## src/rtl/alu_seq.sv

```systemverilog
// Registered ALU with a persistent condition-code register.
// Single-cycle logic ops plus multi-cycle shift-add multiply and restoring divide.
module alu_seq #(
  parameter int WIDTH = 16,
  parameter int CNT_W = $clog2(WIDTH + 1)
) (
  input  logic             clk,
  input  logic             rst,
  input  logic             start,
  input  logic [3:0]       op,
  input  logic [WIDTH-1:0] a,
  input  logic [WIDTH-1:0] b,
  output logic [WIDTH-1:0] result,
  output logic [3:0]       ccr,
  output logic             busy,
  output logic             done
);

  localparam logic [1:0] IDLE    = 2'd0;
  localparam logic [1:0] MUL_RUN = 2'd1;
  localparam logic [1:0] DIV_RUN = 2'd2;

  localparam logic [3:0] OP_NOPA = 4'd0;
  localparam logic [3:0] OP_NOPB = 4'd1;
  localparam logic [3:0] OP_NOTA = 4'd2;
  localparam logic [3:0] OP_AND  = 4'd3;
  localparam logic [3:0] OP_OR   = 4'd4;
  localparam logic [3:0] OP_XOR  = 4'd5;
  localparam logic [3:0] OP_ADD  = 4'd6;
  localparam logic [3:0] OP_SUB  = 4'd7;
  localparam logic [3:0] OP_MUL  = 4'd8;
  localparam logic [3:0] OP_DIV  = 4'd9;
  localparam logic [3:0] OP_MOD  = 4'd10;
  localparam logic [3:0] OP_CLRC = 4'd11;
  localparam logic [3:0] OP_SETC = 4'd12;

  localparam int M = WIDTH - 1;

  logic [1:0]       state;
  logic [CNT_W-1:0] cnt;
  logic [WIDTH-1:0] a_r;
  logic [WIDTH-1:0] b_r;
  logic [WIDTH-1:0] hi_r;
  logic [WIDTH-1:0] lo_r;
  logic             is_mod;

  logic [WIDTH:0]   add_s;
  logic [WIDTH:0]   sub_s;
  logic [WIDTH-1:0] res1;
  logic [3:0]       ccr1;

  logic [WIDTH:0]   mul_sum;
  logic [WIDTH-1:0] mul_hi;
  logic [WIDTH-1:0] mul_lo;

  logic [WIDTH:0]   div_sh;
  logic [WIDTH:0]   div_diff;
  logic             div_ge;
  logic [WIDTH-1:0] div_rem;
  logic [WIDTH-1:0] div_quo;
  logic             div0;
  logic [WIDTH-1:0] div_res;

  assign busy = (state != IDLE);

  assign add_s = {1'b0, a} + {1'b0, b};
  assign sub_s = {1'b0, a} - {1'b0, b};

  // Single-cycle result and flag update; multi-cycle ops are handled by the FSM.
  always_comb begin
    res1    = '0;
    ccr1    = ccr;
    unique case (op)
      OP_NOPA: res1 = a;
      OP_NOPB: res1 = b;
      OP_NOTA: res1 = ~a;
      OP_AND:  res1 = a & b;
      OP_OR:   res1 = a | b;
      OP_XOR:  res1 = a ^ b;
      OP_ADD: begin
        res1    = add_s[M:0];
        ccr1[0] = add_s[WIDTH];
        ccr1[1] = (a[M] == b[M]) && (add_s[M] != a[M]);
      end
      OP_SUB: begin
        res1    = sub_s[M:0];
        ccr1[0] = sub_s[WIDTH];
        ccr1[1] = (a[M] != b[M]) && (sub_s[M] != a[M]);
      end
      OP_CLRC: begin
        res1    = result;
        ccr1[0] = 1'b0;
      end
      OP_SETC: begin
        res1    = result;
        ccr1[0] = 1'b1;
      end
      default: res1 = '0;
    endcase
    if (op != OP_CLRC && op != OP_SETC) begin
      ccr1[2] = (res1 == '0);
      ccr1[3] = res1[M];
    end
  end

  // One shift-add step: add multiplicand if the multiplier LSB is set, then shift right.
  always_comb begin
    mul_sum = {1'b0, hi_r} + (lo_r[0] ? {1'b0, a_r} : '0);
    mul_hi  = mul_sum[WIDTH:1];
    mul_lo  = {mul_sum[0], lo_r[M:1]};
  end

  // One restoring-divide step: shift in the next dividend bit, subtract if it fits.
  always_comb begin
    div_sh   = {hi_r, lo_r[M]};
    div_diff = div_sh - {1'b0, b_r};
    div_ge   = (div_sh >= {1'b0, b_r});
    div_rem  = div_ge ? div_diff[M:0] : div_sh[M:0];
    div_quo  = {lo_r[M-1:0], div_ge};
    div0     = (b_r == '0);
    if (div0)
      div_res = is_mod ? a_r : '1;
    else
      div_res = is_mod ? div_rem : div_quo;
  end

  // Control FSM, operand/iteration registers and the architectural outputs.
  always_ff @(posedge clk or posedge rst) begin
    if (rst) begin
      state  <= IDLE;
      cnt    <= '0;
      a_r    <= '0;
      b_r    <= '0;
      hi_r   <= '0;
      lo_r   <= '0;
      is_mod <= 1'b0;
      result <= '0;
      ccr    <= '0;
      done   <= 1'b0;
    end else begin
      done <= 1'b0;
      unique case (state)
        IDLE: begin
          if (start) begin
            if (op == OP_MUL) begin
              state <= MUL_RUN;
              a_r   <= a;
              b_r   <= b;
              hi_r  <= '0;
              lo_r  <= b;
              cnt   <= CNT_W'(WIDTH);
            end else if (op == OP_DIV || op == OP_MOD) begin
              state  <= DIV_RUN;
              a_r    <= a;
              b_r    <= b;
              hi_r   <= '0;
              lo_r   <= a;
              is_mod <= (op == OP_MOD);
              cnt    <= CNT_W'(WIDTH);
            end else begin
              result <= res1;
              ccr    <= ccr1;
              done   <= 1'b1;
            end
          end
        end
        MUL_RUN: begin
          hi_r <= mul_hi;
          lo_r <= mul_lo;
          cnt  <= cnt - CNT_W'(1);
          if (cnt == CNT_W'(1)) begin
            state  <= IDLE;
            result <= mul_lo;
            ccr    <= {mul_lo[M], mul_lo == '0, mul_hi != '0, ccr[0]};
            done   <= 1'b1;
          end
        end
        DIV_RUN: begin
          hi_r <= div_rem;
          lo_r <= div_quo;
          cnt  <= cnt - CNT_W'(1);
          if (cnt == CNT_W'(1)) begin
            state  <= IDLE;
            result <= div_res;
            ccr    <= {div_res[M], div_res == '0, div0, ccr[0]};
            done   <= 1'b1;
          end
        end
        default: state <= IDLE;
      endcase
    end
  end

endmodule

```

## config.mk

```make
export PLATFORM = asap7
export DESIGN_NAME = alu_seq
export DESIGN_NICKNAME = d
export VERILOG_FILES = /design/src/rtl/alu_seq.sv
export SDC_FILE = /design/constraint.sdc
export NUM_CORES = 1
export LEC_CHECK = 0
export ABC_AREA = 0
export BUFFER_PORTS_ARGS = -buffer_cell BUFx2_ASAP7_75t_R
export CAP_MARGIN = 20
export CORE_AREA = 1 1 17.2 17.4
export CORNER = WC
export CTS_BUF_LIST = BUFx2_ASAP7_75t_R
export DETAILED_ROUTE_END_ITERATION = 7
export DIE_AREA = 0 0 18.2 18.4
export GPL_TIMING_DRIVEN = 0
export HOLD_SLACK_MARGIN = 12.0
export MAX_ROUTING_LAYER = M5
export PLACE_DENSITY = 0.93
export SYNTH_ARGS = -nofsm -noshare
export SYNTH_HDL_FRONTEND = slang
export SYNTH_SLANG_ARGS = --single-unit
```

## constraint.sdc

```tcl
# times in ps, capacitances in fF
create_clock -name clk -period 3010 [get_ports clk]
set_clock_uncertainty 5 [all_clocks]
set_input_delay 602 -clock clk [delete_from_list [all_inputs] [get_ports clk]]
set_output_delay 602 -clock clk [all_outputs]
set_load 10 [all_outputs]
```

After elaboration in Yosys (flattened, before gate mapping)
Index checks and enable logic that the tools add are counted.
{"block": "classes", "add_sub_neg": 5, "bitwise": 8, "reduce_logical": 27, "magnitude_cmp": 1, "n_eq_ne": 30, "mux": 46}
{"op": "two-way mux 16 bit", "count": 19}
{"op": "case mux 16 bit (3 select lines)", "count": 3}
{"op": "case mux 16 bit (9 select lines)", "count": 1}
{"op": "logical NOT 16 bit", "count": 4}
{"op": "adder 16 x 16 -> 17 bit", "count": 2}
{"op": "AND reduction 7 bit", "count": 3}
{"op": "== test 4 bit, second input constant", "count": 5}
{"op": "two-way mux 4 bit", "count": 5}
{"op": ">= comparator 17 x 16 -> 1 bit", "count": 1}
{"op": "subtractor 16 x 16 -> 17 bit", "count": 1}
{"op": "AND 16 bit", "count": 1}
{"op": "== test 4 x 3 -> 1 bit, second input constant", "count": 4}
{"op": "inverter 16 bit", "count": 1}
{"op": "bitwise OR 16 bit", "count": 1}
{"op": "nonzero test 16 bit", "count": 1}
{"op": "subtractor 16 bit", "count": 1}
{"op": "bitwise XOR 16 bit", "count": 1}
{"op": "two-way mux 5 bit", "count": 3}
{"op": "!= test 2 bit, second input constant", "count": 6}
{"op": "case mux 4 bit (3 select lines)", "count": 1}
{"op": "AND reduction 3 bit", "count": 4}
{"op": "two-way mux 2 bit", "count": 5}
{"op": "case mux 5 bit (2 select lines)", "count": 1}
{"op": "== test 4 x 2 -> 1 bit, second input constant", "count": 2}
{"op": "other kinds (26)", "count": 41}
{"block": "totals", "inputBits": 39, "out_inout_bits": 22, "reg_bits": 93, "elab_cells": 129}

Logic depth before layout (Yosys ltp)
{"block": "logic_depth", "depth_word": 9, "mapped_depth": 21, "depth_no_buf": 16}

Worst setup path after synthesis
Ideal clock, no wire load.
{"block": "synth_timing", "path_kind": "input port to flip-flop", "from": "input port a[1]", "to": "register result[12]", "path_buffers": 1, "slack_ps": 1716.1, "setup_ps": 38.5, "cell_stages": 16, "required_ps": 2966.5, "arrival_time_ps": 1250.4, "cell_sequence": "BUFx2 -> INVx1 -> FAx1 -> OR2x2 -> AO221x1 -> AO21x1 -> AO21x1 -> AO31x2 -> AO32x1 -> AO221x1 -> OA21x2 -> OA211x2 -> OA21x2 -> OA21x2 -> OR4x1 -> OAI21x1"}
{"block": "synth_between", "elab_chain_len": 6, "elab_cells_between_ends": 7, "cone_classes": "2 x add/sub; 5 x mux"}
{"item": "start, declared", "line_no": "11", "source": "input logic [WIDTH-1:0] a,"}
{"item": "adder 16 x 16 -> 17 bit or subtractor 16 x 16 -> 17 bit (tied branches)", "line_no": "66, 67"}
{"item": "case mux 16 bit (9 select lines) (*)", "line_no": "73", "source": "unique case (op)"}
{"item": "two-way mux 16 bit (*)", "line_no": "152", "source": "end else if (op == OP_DIV || op == OP_MOD) begin"}
{"item": "two-way mux 16 bit (*)", "line_no": "145", "source": "if (op == OP_MUL) begin"}
{"item": "two-way mux 16 bit (*)", "line_no": "144", "source": "if (start) begin"}
{"item": "case mux 16 bit (3 select lines) (*)", "line_no": "142", "source": "unique case (state)"}
{"item": "end signal, assigned", "line_no": "161", "source": "result <= res1;"}
{"item": "end signal, assigned", "line_no": "173", "source": "result <= mul_lo;"}
{"item": "end signal, assigned", "line_no": "184", "source": "result <= div_res;"}
{"item": "end, declared", "line_no": "13", "source": "output logic [WIDTH-1:0] result,"}
Mark *: on every way between the ends. The rest lies on a longest branch, timed or not. The select of a mux whose other input is x is not followed.
A chain may end at the register's enable or synchronous reset.

Worst setup path after layout
Same ends and word-level chain as after synthesis.

==> qor.csv <==
metric,value,unit
outcome,finished clean,
WL M2,1280,um
ratio of cells with drive above 1 in the final layout,0.422,
vias in the first global route,12800,
Final Max Tran Viols,0,
Net Sw Frac,0.466,
CP bufs+invs,3,
initial core utilization,0.637,
fmax,787,MHz
Num CTS Buffers,9,
initial DRC count,476,
Area after DPL,178,um^2
M3 wire len,2330,um
Combinational Power Share,0.767,
die span in x,18.2,um
Hold WC Path Type,flop to flop,
Clock Path Buffers,2,
"Cell Area, Synth",167,um^2
Resized cells post-CTS,0,
Core Area,262,um^2
RSZ-0062 raised after global routing,false,
GRT Util Overall,0.208,
area of the multi-input gates,117,um^2
"Clk Latency, worst-skew pair",115,ps
clk slew on worst S/H paths,79,ps
Fin. Hold Viols,0,
DRC viols,0,
die area,335,um^2
Routability Congestion,0.764,
Top Metal Used,M5,
Tcrit/Tclk final,0.422,
crit path launch type,input pin,
largest net degree at the start of global routing,40,
drt pass-1 iters,5,
Seq cells post-synth,93,
Critical Path Sink Type,flop,
Crit Path Category,input pin to flop,
Yosys warnings,1,
Leakage,1730,nW
clock root cell,BUFx2,
family with the most delay on the worst path,compound AO/OA/AOI/OAI gates,
final setup fails,0,
Post-CTS Repair Setup Buffers,0,
Gate Count Post-Synth,1377,
"most used cell, CP",OA21x2,
VDD IR max,1.45,mV
H-tree levels,3,
Power Density,1970,nW/um^2
arrival time at the worst endpoint,1349,ps
HPWL after DPL,3610,um
die height,18.4,um
CTS tree,done,
Synth cell types,48,
antenna cells,0,
Fillers,1314,
Layout Nets,1565,
Ports,61,
minimum clock period,1270,ps
vias post-DR,14600,
Max Cap Viol,0,
grt total ovfl,0,
Vias/cell,8.84,
I/O Buffers,40,
"antenna viol nets, final",0,
flop2flop setup slack,1846,ps
WL final,4520,um
routed len/inst,2.74,um
CP Max Fanout,9,
clock share of power,0.040,
Num Clock Sinks,93,
critical-path cell list,BUFx2 > BUFx2 > INVx1 > FAx1 > AND2x2 > AO221x1 > AO21x1 > AO21x1 > AO31x2 > AO32x1 > AO221x1 > OA21x2 > OA211x2 > OA21x2 > OA21x2 > OR4x1 > OAI21x1,
sw power,164,uW
"Power, Total",353,uW
Post-CTS Hold Fix Bufs,0,
worst slew pin tran,141,ps
row cnt,60,
setup TNS,0,ps
P_int,186,uW
first-pass GRT wire length,6790,um
Most used DFF post-synth,DFFASRHQNx1,
slew margin rel.,0.561,
Slowest cell on crit path,OR4x1,
sequential fraction of the synthesis area,0.212,
sequential share of power,0.192,
CP peak stage delay,64,ps
Reg area,35.3,um^2
routed length on M4,736,um
post-synthesis async set-or-reset flop share,1.00,
Finished Cell Area,179,um^2
Layout area overhead,7.55,%
"Avg Cell Area, Syn",0.121,um^2
critical path required time,3089,ps
==> final timing paths <==
check	start	end	depth (start not counted)
hold / removal	ccr[3]	ccr[3]	1
setup / recovery	a[1]	result[12]	17
hold reg to reg	ccr[3]	ccr[3]	1
max in group asynchronous	rst	hi_r[13]	4
setup reg to reg	lo_r[0]	hi_r[15]	21
min in group asynchronous	rst	cnt[2]	2
==> synthesized netlist by cell type (21+ instances only) <==
cell type | instances | area [um^2]
OR2x2 | 49 | 4.29
NOR2x1 | 29 | 2.54
AND3x1 | 53 | 4.64
OAI21x1 | 25 | 2.92
AND4x1 | 21 | 2.14
NAND2x1 | 106 | 9.27
OA22x2 | 24 | 3.50
INVx1 | 119 | 5.21
MAJx2 | 33 | 4.33
OR3x1 | 53 | 4.64
OA211x2 | 50 | 5.83
AOI21x1 | 52 | 6.07
BUFx2 | 99 | 7.22
AO21x1 | 110 | 9.62
XOR2x2 | 24 | 3.85
XNOR2x2 | 68 | 10.9
AO221x1 | 28 | 4.08
AND2x2 | 69 | 6.04
DFFASRHQNx1 | 93 | 35.3
OA21x2 | 125 | 12.8
==> layer usage <==
layer | global-route usage | vias up
M4 | 0.0333 | 185
M3 | 0.344 | 1589
M6 | - | 0
M5 | 0.0422 | 0
M2 | 0.355 | 7691
M1 | - | 5100
M7 | - | -
==> logic make-up after synthesis <==
| kind of cell | synth area share |
|---|---|
| AOI/OAI and AO/OA | 0.354 |
| and+or+nand+nor | 0.224 |
| adders and majority gates | 0.0309 |
| xor gates and xnor gates | 0.0917 |
| DFF | 0.212 |
| buffers and inverters | 0.0875 |
| other | 0.000262 |
==> worst register-to-register path, stage by stage, from the launching register on <==
cell,delay [ps]
DFFASRHQNx1,152
BUFx12f,53
BUFx12f,30
BUFx2,45
BUFx2,58
BUFx4f,52
OR3x1,53
INVx1,28
FAx1,63
OA21x2,57
OR3x1,53
AO33x2,77
AO221x1,60
AND2x2,39
AO31x2,36
AO21x1,35
MAJx2,42
OA22x2,48
MAJx2,50
MAJx2,47
OAI21x1,19
OA21x2,36
==> power groups by stage <==
stage	clock, mW	sequential, mW	combinational (mW)
final	0.0143	0.0677	0.271
after global routing	0.0149	0.0683	0.277
after CTS	0.0140	0.0670	0.266
after detailed placement	0	0.0679	0.265
after global placement	0	0.0679	0.261
after floorplan	0	0.0645	0.233
==> stage by stage <==
stage / hold slack [ps] / utilization / setup slack [ps] / instances
final: 75.8 / 0.685 / 1740 / 1647
after global routing: 78.5 / 0.685 / 1731 / 1647
after CTS: 76.0 / 0.685 / 1742 / 1647
after detailed placement: 78.1 / 0.680 / 1622 / 1631
after global placement: 78.1 / 0.677 / 1626 / 1629
after floorplan: 74.0 / - / 1716 / 1469
==> layout by cell type (no fill, tap or decap), drive strengths merged, types with 50 or more instances in the layout <==
master,n
XNOR2,71
OA211,50
AND2,69
OA21,125
DFFASRHQN,93
TIEHI,93
AOI21,52
OR3,53
INV,127
AO21,112
NAND2,106
BUF,166
AND3,53
==> final cells by class <==
| type | count | share of cell area |
|---|---|---|
| Multi-Input combinational cell | 1047 | 0.652 |
| Tap cell | 120 | 0.0195 |
| Buffer | 115 | 0.0517 |
| Clock buffer | 9 | 0.00366 |
| Clock inverter | 7 | 0.00447 |
| Tie cell | 93 | 0.0227 |
| Timing Repair Buffer | 42 | 0.0198 |
| Sequential cell | 93 | 0.197 |
| Inverter | 121 | 0.0299 |
==> registers in the layout, summed over array words and instances (netlist names) <==
signal  cells
result     16
b_r        16
hi_r       16
lo_r       16
ccr         4
is_mod      1
cnt         5
state       2
a_r        16
done        1
Power figures use the tool's default switching activity.
